[src/rtl/sipo_pkg.sv]
// sipo_pkg: shared types for the serial-in/parallel-out controller.
// Holds the frame FSM state encoding used by sipo_ctrl.
package sipo_pkg;

  typedef enum logic {
    ST_IDLE  = 1'b0,
    ST_SHIFT = 1'b1
  } state_e;

endpackage : sipo_pkg

[src/rtl/sipo_ce.sv]
// sipo_ce: shift register with clock enable and synchronous clear.
// Ports: clk_i, rst_ni (async low), clr_i, en_i, bit_i; q_o current, d_o shifted.
module sipo_ce #(
  parameter int BITS        = 8,
  parameter int SHIFT_RIGHT = 1
) (
  input  logic            clk_i,
  input  logic            rst_ni,
  input  logic            clr_i,
  input  logic            en_i,
  input  logic            bit_i,
  output logic [BITS-1:0] q_o,
  output logic [BITS-1:0] d_o
);

  logic [BITS-1:0] sr_q;

  // d_o is the value after shifting bit_i in, so the caller can
  // capture a completed word on the same edge that shifts it.
  always_comb begin
    if (SHIFT_RIGHT != 0) begin
      d_o = {bit_i, sr_q[BITS-1:1]};
    end else begin
      d_o = {sr_q[BITS-2:0], bit_i};
    end
  end

  always_ff @(posedge clk_i or negedge rst_ni) begin
    if (!rst_ni) begin
      sr_q <= '0;
    end else if (clr_i) begin
      sr_q <= '0;
    end else if (en_i) begin
      sr_q <= d_o;
    end
  end

  assign q_o = sr_q;

endmodule : sipo_ce

[src/rtl/sipo_ctrl.sv]
// sipo_ctrl: framed serial-to-parallel converter with a one-word
// valid/ready output buffer and a sticky overrun flag.
module sipo_ctrl
  import sipo_pkg::*;
#(
  parameter int BITS        = 8,
  parameter int SHIFT_RIGHT = 1
) (
  input  logic            in_clk,
  input  logic            in_rst,
  input  logic            in_start,
  input  logic            in_abort,
  input  logic            in_serial,
  input  logic            in_serial_valid,
  input  logic            in_word_ready,
  input  logic            in_ovr_clr,
  output logic            out_busy,
  output logic [BITS-1:0] out_word,
  output logic            out_word_valid,
  output logic            out_overrun
);

  localparam int CW = $clog2(BITS + 1);
  localparam logic [CW-1:0] LAST = CW'(BITS - 1);

  state_e          state_q;
  logic [CW-1:0]   cnt_q;
  logic [BITS-1:0] word_q, word_d;
  logic            valid_q, valid_d;
  logic            ovr_q, ovr_d;

  logic            in_shift;
  logic            go;
  logic            kill;
  logic            strobe;
  logic            done;
  logic            consume;
  logic            sr_clr;
  logic [BITS-1:0] sr_cur;
  logic [BITS-1:0] sr_nxt;

  assign in_shift = (state_q == ST_SHIFT);
  assign go       = !in_shift && in_start;
  assign kill     = in_shift && in_abort;
  // Abort wins over a strobe in the same cycle.
  assign strobe   = in_shift && !in_abort
                 && in_serial_valid;
  assign done     = strobe && (cnt_q == LAST);
  assign consume  = valid_q && in_word_ready;
  assign sr_clr   = go || kill;

  sipo_ce #(
    .BITS        (BITS),
    .SHIFT_RIGHT (SHIFT_RIGHT)
  ) u_sr (
    .clk_i  (in_clk),
    .rst_ni (in_rst),
    .clr_i  (sr_clr),
    .en_i   (strobe),
    .bit_i  (in_serial),
    .q_o    (sr_cur),
    .d_o    (sr_nxt)
  );

  always_ff @(posedge in_clk or negedge in_rst) begin
    if (!in_rst) begin
      state_q <= ST_IDLE;
      cnt_q   <= '0;
    end else begin
      unique case (state_q)
        ST_IDLE: begin
          if (in_start) begin
            state_q <= ST_SHIFT;
            cnt_q   <= '0;
          end
        end
        ST_SHIFT: begin
          if (in_abort) begin
            state_q <= ST_IDLE;
            cnt_q   <= '0;
          end else if (in_serial_valid) begin
            if (cnt_q == LAST) begin
              state_q <= ST_IDLE;
              cnt_q   <= '0;
            end else begin
              cnt_q <= cnt_q + 1'b1;
            end
          end
        end
        default: begin
          state_q <= ST_IDLE;
          cnt_q   <= '0;
        end
      endcase
    end
  end

  // A completing word takes the buffer only if it is empty or being
  // drained this edge; otherwise the new word is dropped.
  always_comb begin
    word_d  = word_q;
    valid_d = valid_q;
    ovr_d   = ovr_q;
    if (in_ovr_clr) begin
      ovr_d = 1'b0;
    end
    if (done) begin
      if (!valid_q || consume) begin
        word_d  = sr_nxt;
        valid_d = 1'b1;
      end else begin
        ovr_d = 1'b1;
      end
    end else if (consume) begin
      valid_d = 1'b0;
    end
  end

  always_ff @(posedge in_clk or negedge in_rst) begin
    if (!in_rst) begin
      word_q  <= '0;
      valid_q <= 1'b0;
      ovr_q   <= 1'b0;
    end else begin
      word_q  <= word_d;
      valid_q <= valid_d;
      ovr_q   <= ovr_d;
    end
  end

  logic unused_sr;
  assign unused_sr = ^sr_cur;

  assign out_busy       = in_shift;
  assign out_word       = word_q;
  assign out_word_valid = valid_q;
  assign out_overrun    = ovr_q;

endmodule : sipo_ctrl

[config.mk]
export PLATFORM = asap7
export DESIGN_NAME = sipo_ctrl
export DESIGN_NICKNAME = d
export VERILOG_FILES = /design/src/rtl/sipo_pkg.sv /design/src/rtl/sipo_ce.sv /design/src/rtl/sipo_ctrl.sv
export SDC_FILE = /design/constraint.sdc
export NUM_CORES = 1
export LEC_CHECK = 0
export ABC_AREA = 1
export BUFFER_PORTS_ARGS = -buffer_cell BUFx2_ASAP7_75t_R
export CAP_MARGIN = 20
export CORE_MARGIN = 1
export CORE_UTILIZATION = 25
export CORNER = BC
export DETAILED_ROUTE_END_ITERATION = 12
export HOLD_SLACK_MARGIN = 2.0
export PLACE_DENSITY = 0.44
export SYNTH_ARGS = -nofsm -noshare
export SYNTH_HDL_FRONTEND = slang
export SYNTH_HIERARCHICAL = 1
export SYNTH_MINIMUM_KEEP_SIZE = 0
export SYNTH_SLANG_ARGS = --single-unit
[constraint.sdc]
# times in ps, capacitances in fF
create_clock -name in_clk -period 245 [get_ports in_clk]
set_input_delay 0 -clock in_clk [delete_from_list [all_inputs] [get_ports in_clk]]
set_output_delay 0 -clock in_clk [all_outputs]
set_load 10 [all_outputs]
=== Word-level counts from Yosys, hierarchy flattened ===
Index checks and enable logic that the tools add are counted.

* Equality and inequality tests: 4
* $add $sub $neg: 1
* Muxes and demuxes: 18
* Bitwise operators: 1
* Reductions and logical operators: 16

{| class="wikitable"
|+ Operators with widths
! cell !! number
|-
| 4-bit 2-to-1 mux || 4
|-
| 8-bit 2-to-1 mux || 2
|-
| 1-bit 2-to-1 mux || 10
|-
| 4-bit one-hot mux with 2 select lines || 1
|-
| 1-bit logical AND || 6
|-
| 2-bit AND reduction || 3
|-
| 4-bit by 1-bit adder with 4-bit output, second input constant || 1
|-
| 4-bit by 3-bit == test with 1-bit output, second input constant || 1
|-
| 2-bit nonzero test || 2
|-
| 1-bit logical NOT || 3
|-
| 3-bit != test, second input constant || 1
|-
| 1-bit logical OR || 2
|-
| 2-bit by 1-bit != test with 1-bit output, second input constant || 1
|-
| 2-bit != test, second input constant || 1
|-
| 1-bit one-hot mux with 2 select lines || 1
|-
| 1-bit NOT || 1
|}

* Word-level logic and storage cells: 46
* Register bits after elaboration: 23

=== Longest topological paths before layout ===
Gate-level depths: netlist of run 1.

* Word-level depth: 6
* Depth in mapped cells: 7

=== Hierarchy ===
Netlist of run 1, hierarchy kept.

{| class="wikitable"
|+ Modules (own cells, without submodules)
! module !! cells each !! times used !! area an instance (sq um)
|-
| sipo_ctrl || 88 || 1 || 13.414
|-
| sipo_ce || 54 || 1 || 7.392
|}

=== Least setup slack after synthesis of run 1 ===
No wires, ideal clock.

* Path kind: register -> register
* From: register state_q, in the netlist out_busy
* To: register u_sr.sr_q[0], in the netlist u_sr/q_o[0]
* Library setup time: 14.9 ps
* Path buffers: 1
* Arrival: 179.2 ps
* Required time: 230.1 ps
* Setup slack: 50.9 ps
* Stages on the path, launching flop included: 8
* Clock period less this slack: 194.1 ps
* Cells stage by stage: DFFASRHQNx1 > INVx1 > OR2x2 > OA21x2 > BUFx6f > NOR2x2 > NAND2x1 > NAND2x2

* Cells in the longest elaborated chain, start to end: 4
* Elaborated cells between the ends (all ways): 8
* Those cells by class: mux (1); reduce/logical (7)

{| class="wikitable"
|+ Ends and longest elaborated chain
! element !! RTL line !! text
|-
| start, declared || sipo_ctrl.sv:26 || <nowiki>state_e state_q;</nowiki>
|-
| start signal, assigned || sipo_ctrl.sv:67 || <nowiki>state_q <= ST_IDLE;</nowiki>
|-
| start signal, assigned || sipo_ctrl.sv:73 || <nowiki>state_q <= ST_SHIFT;</nowiki>
|-
| start signal, assigned || sipo_ctrl.sv:79 || <nowiki>state_q <= ST_IDLE;</nowiki>
|-
| 1-bit logical NOT || sipo_ctrl.sv:43 || <nowiki>assign go = !in_shift && in_start;</nowiki>
|-
| 1-bit logical AND || sipo_ctrl.sv:43 ||
|-
| 1-bit logical OR * || sipo_ctrl.sv:50 || <nowiki>assign sr_clr = go || kill;</nowiki>
|-
| via sr_clr || sipo_ctrl.sv:38 || <nowiki>logic sr_clr;</nowiki>
|-
| 8-bit 2-to-1 mux or 2-bit nonzero test (tied branches) || - ||
|-
| end signal, assigned || sipo_ce.sv:34 || <nowiki>sr_q <= d_o;</nowiki>
|-
| end, declared || sipo_ce.sv:16 || <nowiki>logic [BITS-1:0] sr_q;</nowiki>
|}

The timed path passes the listed nets; every way through them passes the cells marked *.
A chain may end at the register's enable or synchronous reset.

=== Final worst setup path of run 1 ===
* From: register state_q, in the netlist out_busy
* To: register word_q[7], in the netlist out_word[7]

* Cells in the longest elaborated chain, start to end: 4

{| class="wikitable"
|+ Ends and longest elaborated chain
! element !! RTL line !! text
|-
| 1-bit logical AND || sipo_ctrl.sv:46 || <nowiki>assign strobe = in_shift && !in_abort</nowiki>
|-
| 1-bit logical AND || sipo_ctrl.sv:47 || <nowiki>&& in_serial_valid;</nowiki>
|-
| via strobe || sipo_ctrl.sv:35 || <nowiki>logic strobe;</nowiki>
|-
| 1-bit logical AND || sipo_ctrl.sv:48 || <nowiki>assign done = strobe && (cnt_q == LAST);</nowiki>
|-
| 2-bit AND reduction (no line) || - ||
|-
| end signal, assigned || sipo_ctrl.sv:125 || <nowiki>word_q <= word_d;</nowiki>
|-
| end, declared || sipo_ctrl.sv:28 || <nowiki>logic [BITS-1:0] word_q, word_d;</nowiki>
|}

The timed path passes the listed nets, and every way through them passes these cells.

==> results.py, run 1 <==
metrics = {
    "critical_path": {
        "cp_max_fo": 11,
        "r2r_slack_ps": 46,
        "end_kind": "register",
        "crit_required_ps": 271,
        "worstReg2RegStart": "out_busy",
        "critPathKind": "register to register",
        "r2r-end": "out_word[7]",
        "cp-start-kind": "register",
        "r2r.worst_path.cells": 7,
        "arrival_ps": 225,
    },
    "synthesis": {
        "syn_area_per_cell_um2": 0.1498,
        "ys_warn_count": 33,
        "synthCells": 130,
        "synth_area_um2": 19.48,
    },
    "clock_network": {
        "clkLatencyLatePin_ps": 36,
        "cts.repair.resized": 0,
        "clockBufferDepth": 2,
        "cts_tree": "done",
        "root_buffer": "BUFx2",
        "path_clk_slew_ps": 32,
        "cts_buffers": 3,
        "ctsHtreeMaxLevel": 1,
        "numClockSinks": 22,
    },
    "global_routing": {
        "grt_pass1_wl_um": 532,
        "grt_pass1_vias": 1170,
        "grt_max_degree": 23,
        "overflow": 0,
        "grt_usage_pct": 3.643,
    },
    "drt": {
        "num_vias": 1204,
        "wl_um": 310,
        "drt_iter0_markers": 11,
        "vias_per_cell": 4.778,
        "wl_per_cell_um": 1.230,
        "drc": 0,
        "m2_length_um": 117,
        "drt.antenna.violating_nets": 0,
        "wl_m3_um": 158,
        "drtPass1Iterations": 2,
        "dr_wl_m4_um": 27,
    },
    "finish": {
        "fin_nets": 197,
        "multi_input_area_um2": 9.258,
        "mostFrequentLayoutCells": "40 x BUFx2, 22 x NAND2x1, 22 x DFFASRHQNx1, 22 x TIEHIx1, 20 x INVx1",
        "antenna_cells": 0,
        "nFillCells": 374,
        "final_common_cell": "BUFx2",
        "seq_area_um2": 8.340,
        "final-instance-count-excl-fill": 252,
        "drive_gt1_share_pct": 36.17,
        "area_delta_synth_final_pct": 26.95,
        "fin_util_pct": 32.72,
    },
    "timing": {
        "fin_crit_sh_pct": 81.28,
        "tightest_slew_ps": 74.58,
        "rsz0062_at_grt": "no",
        "period_minus_slack_ps": 199.1,
        "setup_violations": 0,
        "hold_viol": 0,
        "max_freq_mhz": 5022,
        "setup_ws_ps": 45.86,
        "skew_ps": 1.640,
        "finalMaxSlewViolations": 0,
        "slew_headroom_pct": 76.69,
        "finalSetupTns_ps": 0,
    },
    "place": {
        "hpwlAfterDp_um": 237.7,
        "gp_congestion": 0.4959,
        "placed_cells": 229,
        "port_buffers": 18,
        "place_ws_ps": 63.08,
    },
    "die": {
        "die_h_um": 10.83,
        "start_util_pct": 25.77,
        "io_pins": 19,
        "die_w_um": 10.83,
        "core-area_um2": 75.58,
        "row_count": 32,
        "dieArea_um2": 117.2,
    },
    "power": {
        "peakVddDrop_v": 0.003958,
        "p_per_area_nw_per_um2": 12420,
        "power.leakage_nw": 11.35,
        "p_total_uw": 307.1,
    },
    "min_path": {
        "min_path_type": "primary input to asynchronous set/reset pin",
    },
    "flow_run": {
        "max_cap_viol_count": 0,
    },
    "run_status": {
        "status": "complete, no violations",
    },
}
==> registers in the layout, summed over array words and instances (netlist names) <==
name / cells
out_word: 8
out_word_valid: 1
out_busy: 1
cnt_q: 4
out_overrun: 1
u_sr/q_o: 7
==> cell type report <==
class / count / area share [%]
Clock buffer: 3 / 0.8844
Clock inverter: 1 / 0.2948
Tap cell: 64 / 7.547
Inverter: 26 / 5.307
Multi-Input combinational cell: 77 / 37.44
Sequential cell: 22 / 33.73
Tie cell: 22 / 3.892
Timing Repair Buffer: 37 / 10.91
==> where the power goes <==
part           total, mW  switching (mW)  internal, mW
clock             0.0648          0.0457        0.0191
sequential         0.112          0.0140        0.0979
combinational      0.130          0.0836        0.0468
==> worst max-delay path, cell delays in order, from the launching register on <==
cell	delay, ps
DFFASRHQNx1	59
NOR2x2	23
NAND2x2	19
INVx5	14
NAND2x2	29
OAI21x1	15
NAND2x2	11
BUFx2	13
==> through the flow <==
step | hold WS, ps | cell area [um^2]
floorplan | -16.90 | 20.35
global placement | 7.983 | 23.05
detailed placement | 7.359 | 23.05
CTS | 3.062 | 24.73
global route | 3.710 | 24.73
finish | 2.812 | 24.73
==> worst max path at each step <==
| stage | start | to | slack [ps] |
|---|---|---|---|
| after floorplan | out_busy | u_sr/q_o[5] | 53 |
| after global placement | out_busy | out_word[5] | 66 |
| after detailed placement | out_busy | out_word[5] | 63 |
| after CTS | out_busy | out_word[7] | 48 |
| after global routing | out_busy | out_word[7] | 40 |
| final | out_busy | out_word[7] | 46 |
==> layer usage <==
layer | GRT usage (%) | vias to the layer above | part of all wire (%)
M7 | 0 | - | 0
M6 | 0 | 0 | 0
M5 | 1.104 | 0 | 2.3
M4 | 1.843 | 9 | 8.7
M3 | 7.250 | 36 | 51
M2 | 7.588 | 670 | 38
M1 | - | 489 | -
==> what timing repair did <==
item	in CTS	in global routing
hold buffers	19	0
setup buffers	0	0
hold endpoints to repair	42	0
Note: power is estimated with default switching activity, not from simulation.
==> run 2, diff against run 1 <==
Settings changed: ABC_AREA 1 to 0, PLACE_DENSITY 0.44 to 0.46.
Clock period 245 ps to 165 ps, I/O delays scaled along.
==> run 2 against run 1 <==
  * The run now ends with negative setup slack unresolved
  * Critical path type unchanged
  * Sequential cell count did not move
  * Core utilization rose by 2.2 points
  * First-iteration DRC count fell by 73%
  * Highest routed layer unchanged
  * Worst setup slack got worse by 48 ps
  * Via count fell by 9.1%
  * Die area fell by 15%
  * Clock skew rose by 1.6 ps
  * Sequential share of layout area rose by 5.0 points
==> results.py, run 2 <==
metrics = {
    "run_status": {
        "status": "complete, but fails checks",
        "violations": "negative setup slack",
    },
    "timing": {
        "setup_violations": 6,
        "hold_viol": 0,
        "fin_crit_sh_pct": 101.2,
        "finalMaxSlewViolations": 0,
        "skew_ps": 3.225,
        "max_freq_mhz": 5992,
        "finalSetupTns_ps": -5.536,
        "setup_ws_ps": -1.902,
        "slew_headroom_pct": 75.54,
        "tightest_slew_ps": 78.29,
        "rsz0062_at_grt": "yes",
        "holdWs_ps": 3.654,
        "period_minus_slack_ps": 166.9,
    },
    "power": {
        "p_total_uw": 382.3,
        "p_per_area_nw_per_um2": 17750,
        "peakVddDrop_v": 0.003487,
        "power.leakage_nw": 11.29,
    },
    "drt": {
        "vias_per_cell": 4.695,
        "drtPass1Iterations": 2,
        "num_vias": 1094,
        "drt_iter0_markers": 3,
        "wl_per_cell_um": 1.167,
        "drt.antenna.violating_nets": 0,
        "wl_um": 272,
        "drc": 0,
    },
    "flow_run": {
        "max_cap_viol_count": 0,
    },
    "min_path": {
        "min_path_type": "primary input to asynchronous set/reset pin",
    },
    "global_routing": {
        "grt_usage_pct": 3.791,
        "grt_pass1_wl_um": 491,
        "grt_max_degree": 23,
        "overflow": 0,
        "grt_pass1_vias": 1162,
    },
    "critical_path": {
        "cp_max_fo": 15,
        "critPathKind": "register to register",
        "cp-start-kind": "register",
        "crit_required_ps": 189,
        "arrival_ps": 190,
        "end_kind": "register",
    },
    "place": {
        "hpwlAfterDp_um": 201.1,
        "gp_congestion": 0.4806,
        "port_buffers": 18,
        "placed_cells": 209,
        "placed_cell_area_um2": 19.74,
        "place_ws_ps": 1.456,
    },
    "synthesis": {
        "syn_area_per_cell_um2": 0.1438,
        "ys_warn_count": 33,
        "synthCells": 110,
        "synth_area_um2": 15.82,
    },
    "finish": {
        "final-instance-count-excl-fill": 233,
        "mostFrequentLayoutCells": "39 x BUFx2, 26 x INVx1, 22 x DFFASRHQNx1, 22 x TIEHIx1, 17 x NAND2x1",
        "final_area_um2": 21.53,
        "multi_input_area_um2": 5.482,
        "drive_gt1_share_pct": 42.86,
        "antenna_cells": 0,
        "final_common_cell": "BUFx2",
        "nFillCells": 318,
        "area_delta_synth_final_pct": 36.13,
        "fin_nets": 185,
        "seq_area_um2": 8.340,
        "largest_reg_flops": 8,
        "fin_util_pct": 34.88,
    },
    "clock_network": {
        "cts_buffers": 3,
        "cts.repair.resized": 0,
        "path_clk_slew_ps": 25,
        "root_buffer": "BUFx2",
        "clkLatencyLatePin_ps": 35,
        "ctsHtreeMaxLevel": 1,
        "cts_tree": "done",
        "clockBufferDepth": 2,
        "numClockSinks": 22,
    },
    "die": {
        "die_w_um": 9.954,
        "start_util_pct": 25.63,
        "dieArea_um2": 99.08,
        "core-area_um2": 61.73,
        "die_h_um": 9.954,
        "row_count": 29,
        "io_pins": 19,
    },
}
-- run 2: changes by cell type in the layout (fill, tap and decap cells not counted), moves of 5 or more --
| cell | before | now |
|---|---|---|
| BUFx3 | 0 | 9 |
| INVx1 | 20 | 26 |
| NAND2x1 | 22 | 17 |
| NAND2x2 | 12 | 0 |
| NAND3x1 | 12 | 0 |
| NOR2x2 | 5 | 0 |
| OA211x2 | 0 | 7 |
| OA21x2 | 2 | 11 |
| OAI21x1 | 11 | 0 |
-- run 2: report_power, final --
part	switching, mW	internal (mW)	total (mW)
registers	0.00945	0.164	0.173
logic	0.0653	0.0605	0.126
clock network	0.0583	0.0250	0.0834
-- run 2: final timing paths --
kind / startpoint / to / slack [ps] / cells past startpoint
max: cnt_q[2] / out_word[0] / -2 / 5
min: in_rst / out_word[2] / 4 / 4
max reg2reg: cnt_q[2] / out_word[0] / -2 / 5
min reg2reg: out_overrun / out_overrun / 39 / 1
max in group asynchronous: in_rst / cnt_q[1] / 140 / 4
min in group in_clk: in_word_ready / out_word_valid / 6 / 5
-- run 2: per-layer routing --
layer	up-vias	global-route usage [%]	part of all wire (%)	routed length (um)
M3	25	7.896	51	140
M6	0	0	0	0
M7	-	0	0	0
M2	608	7.704	39	107
M4	12	1.447	5.1	14
M1	449	-	-	-
M5	0	1.337	3.3	9
-- run 2: worst max-delay path, stage by stage, from the launching register on --
cell and delay (ps):
DFFASRHQNx1 46, OR3x1 24, OR5x1 34, BUFx6f 19, NAND2x1 13, OA21x2 16
-- run 2: area by class of cell --
class	instances	area share, %
timing repair buffer	47	17.20
clock buffer	3	1.016
inverter	26	5.281
multi-input combinational	55	25.46
sequential	22	38.73
tap	58	7.854
tie	22	4.469
-- run 2: repair_timing --
action	in CTS	in global routing
setup buffers	1	2
endpoints found under the hold margin	31	0
hold buffers	18	0
gates cloned	0	0
pin swaps	0	0
setup endpoints to repair	4	8
==> run 3, diff against run 2 <==
Settings changed: PLACE_DENSITY 0.46 to 0.44.
Clock period 165 ps to 180 ps, I/O delays scaled along.
==> run 3 against run 2 <==
  * The run now ends clean
  * Register-to-register slack improved by 9 ps
  * Die area did not move
  * Via count rose by 1.8%
  * Final cell count fell by 0.43%
  * Sequential power fell by 8%
  * Fmax fell by 3.7%
  * Total power fell by 1.6%
  * Worst setup slack improved by 8.6 ps
  * Clock skew fell by 0.56 ps
  * Combinational power fell by 11%
==> results.py, run 3 (same netlist as run 2, synthesis figures left out) <==
metrics = {
    "timing": {
        "skew_ps": 2.669,
        "setup_ws_ps": 6.702,
        "finalMaxSlewViolations": 0,
        "slew_headroom_pct": 76.85,
        "tightest_slew_ps": 74.07,
        "hold_viol": 0,
        "rsz0062_at_grt": "no",
        "period_minus_slack_ps": 173.3,
        "setup_violations": 0,
        "finalSetupTns_ps": 0,
        "max_freq_mhz": 5770,
        "fin_crit_sh_pct": 96.28,
        "holdWs_ps": 3.762,
    },
    "critical_path": {
        "end_kind": "register",
        "cp_cell_sequence": "OR3x1, OR5x1, BUFx6f, NAND2x1, OA21x2",
        "cp_max_fo": 16,
        "critPathKind": "register to register",
        "cpPeakStageDelay_ps": 47,
        "cp_slowest_cell": "DFFASRHQNx1",
        "cp-start-kind": "register",
        "arrival_ps": 197,
        "crit_required_ps": 204,
    },
    "place": {
        "place_ws_ps": 9.844,
        "hpwlAfterDp_um": 199.4,
        "gp_congestion": 0.5085,
        "placed_cell_area_um2": 19.48,
        "port_buffers": 18,
        "placed_cells": 206,
    },
    "die": {
        "io_pins": 19,
        "row_count": 29,
        "core-area_um2": 61.73,
        "die_w_um": 9.954,
        "die_h_um": 9.954,
        "start_util_pct": 25.63,
        "dieArea_um2": 99.08,
    },
    "clock_network": {
        "clkLatencyLatePin_ps": 35,
        "root_buffer": "BUFx2",
        "ctsHtreeMaxLevel": 1,
        "path_clk_slew_ps": 28,
        "numClockSinks": 22,
        "cts_buffers": 3,
        "clockBufferDepth": 2,
        "cts_tree": "done",
    },
    "drt": {
        "vias_per_cell": 4.802,
        "drt.antenna.violating_nets": 0,
        "drtPass1Iterations": 3,
        "wl_per_cell_um": 1.216,
        "num_vias": 1114,
        "drc": 0,
        "drt_iter0_markers": 46,
        "wl_um": 282,
    },
    "finish": {
        "nFillCells": 337,
        "multi_input_area_um2": 5.482,
        "largest_reg_flops": 8,
        "drive_gt1_share_pct": 42.53,
        "fin_util_pct": 34.81,
        "mostFrequentLayoutCells": "42 x BUFx2, 26 x INVx1, 22 x DFFASRHQNx1, 22 x TIEHIx1, 17 x NAND2x1",
        "antenna_cells": 0,
        "final-instance-count-excl-fill": 232,
        "area_delta_synth_final_pct": 35.85,
        "fin_nets": 183,
        "seq_area_um2": 8.340,
        "final_area_um2": 21.49,
        "final_common_cell": "BUFx2",
    },
    "global_routing": {
        "grt_max_degree": 23,
        "grt_usage_pct": 3.711,
        "overflow": 0,
        "grt_pass1_vias": 1151,
        "grt_pass1_wl_um": 474,
    },
    "run_status": {
        "status": "complete, no violations",
    },
    "flow_run": {
        "max_cap_viol_count": 0,
    },
    "power": {
        "peakVddDrop_v": 0.004030,
        "p_total_uw": 376.3,
        "power.leakage_nw": 10.94,
        "p_per_area_nw_per_um2": 17510,
    },
    "min_path": {
        "min_path_type": "primary input to asynchronous set/reset pin",
    },
}
## run 3: cell count changes in the layout (fill, tap and decap cells not counted)
cell / change
BUFx8: +1
BUFx3: -5
BUFx2: +3
## run 3: cell type report
type,count,area share [%]
Multi-Input combinational cell,55,25.51
Timing Repair Buffer,45,16.21
Inverter,26,5.292
Tie cell,22,4.478
Sequential cell,22,38.81
Clock buffer,4,1.832
Tap cell,58,7.870
## run 3: layer usage
layer  vias up  global-route usage, %  wire (um)
M4          17                 0.6203         10
M2         617                  7.661        114
M1         446                      -          -
M6           0                      0          0
M3          34                  7.486        139
M5           0                  2.330         17
M7           -                      0          0
## run 3: critical path, delay by kind of cell (launching register included)
kind | cells | cell delay (ps)
AO/OA/AOI/OAI | 1 | 16
buffers and inverters | 1 | 19
flip-flops | 1 | 47
AND/OR/NAND/NOR | 3 | 75
## run 3: power by group
group | switching [mW] | total, mW | leakage (nW) | internal, mW
Sequential | 0.00906 | 0.159 | 2.47 | 0.150
Combinational | 0.0596 | 0.112 | 8.18 | 0.0524
Clock | 0.0574 | 0.105 | 0.283 | 0.0478
## run 3: final timing paths
path | slack (ps) | endpoint | startpoint | cells past startpoint
setup reg to reg | 7 | out_word[7] | cnt_q[0] | 5
max in group asynchronous | 157 | out_word[3] | in_rst | 4
setup / recovery | 7 | out_word[7] | cnt_q[0] | 5
hold / removal | 4 | u_sr/q_o[4] | in_rst | 4
min in group in_clk | 7 | cnt_q[1] | in_serial_valid | 4
hold reg to reg | 49 | out_word[0] | out_word[0] | 2
## run 3: timing repair
| item | 4_1_cts | 5_1_grt |
|---|---|---|
| hold buffers | 21 | 0 |
| gates resized for setup | 0 | 0 |
| setup buffers | 0 | 1 |
| endpoints found under the hold margin | 31 | 0 |
| setup endpoints to repair | 0 | 2 |
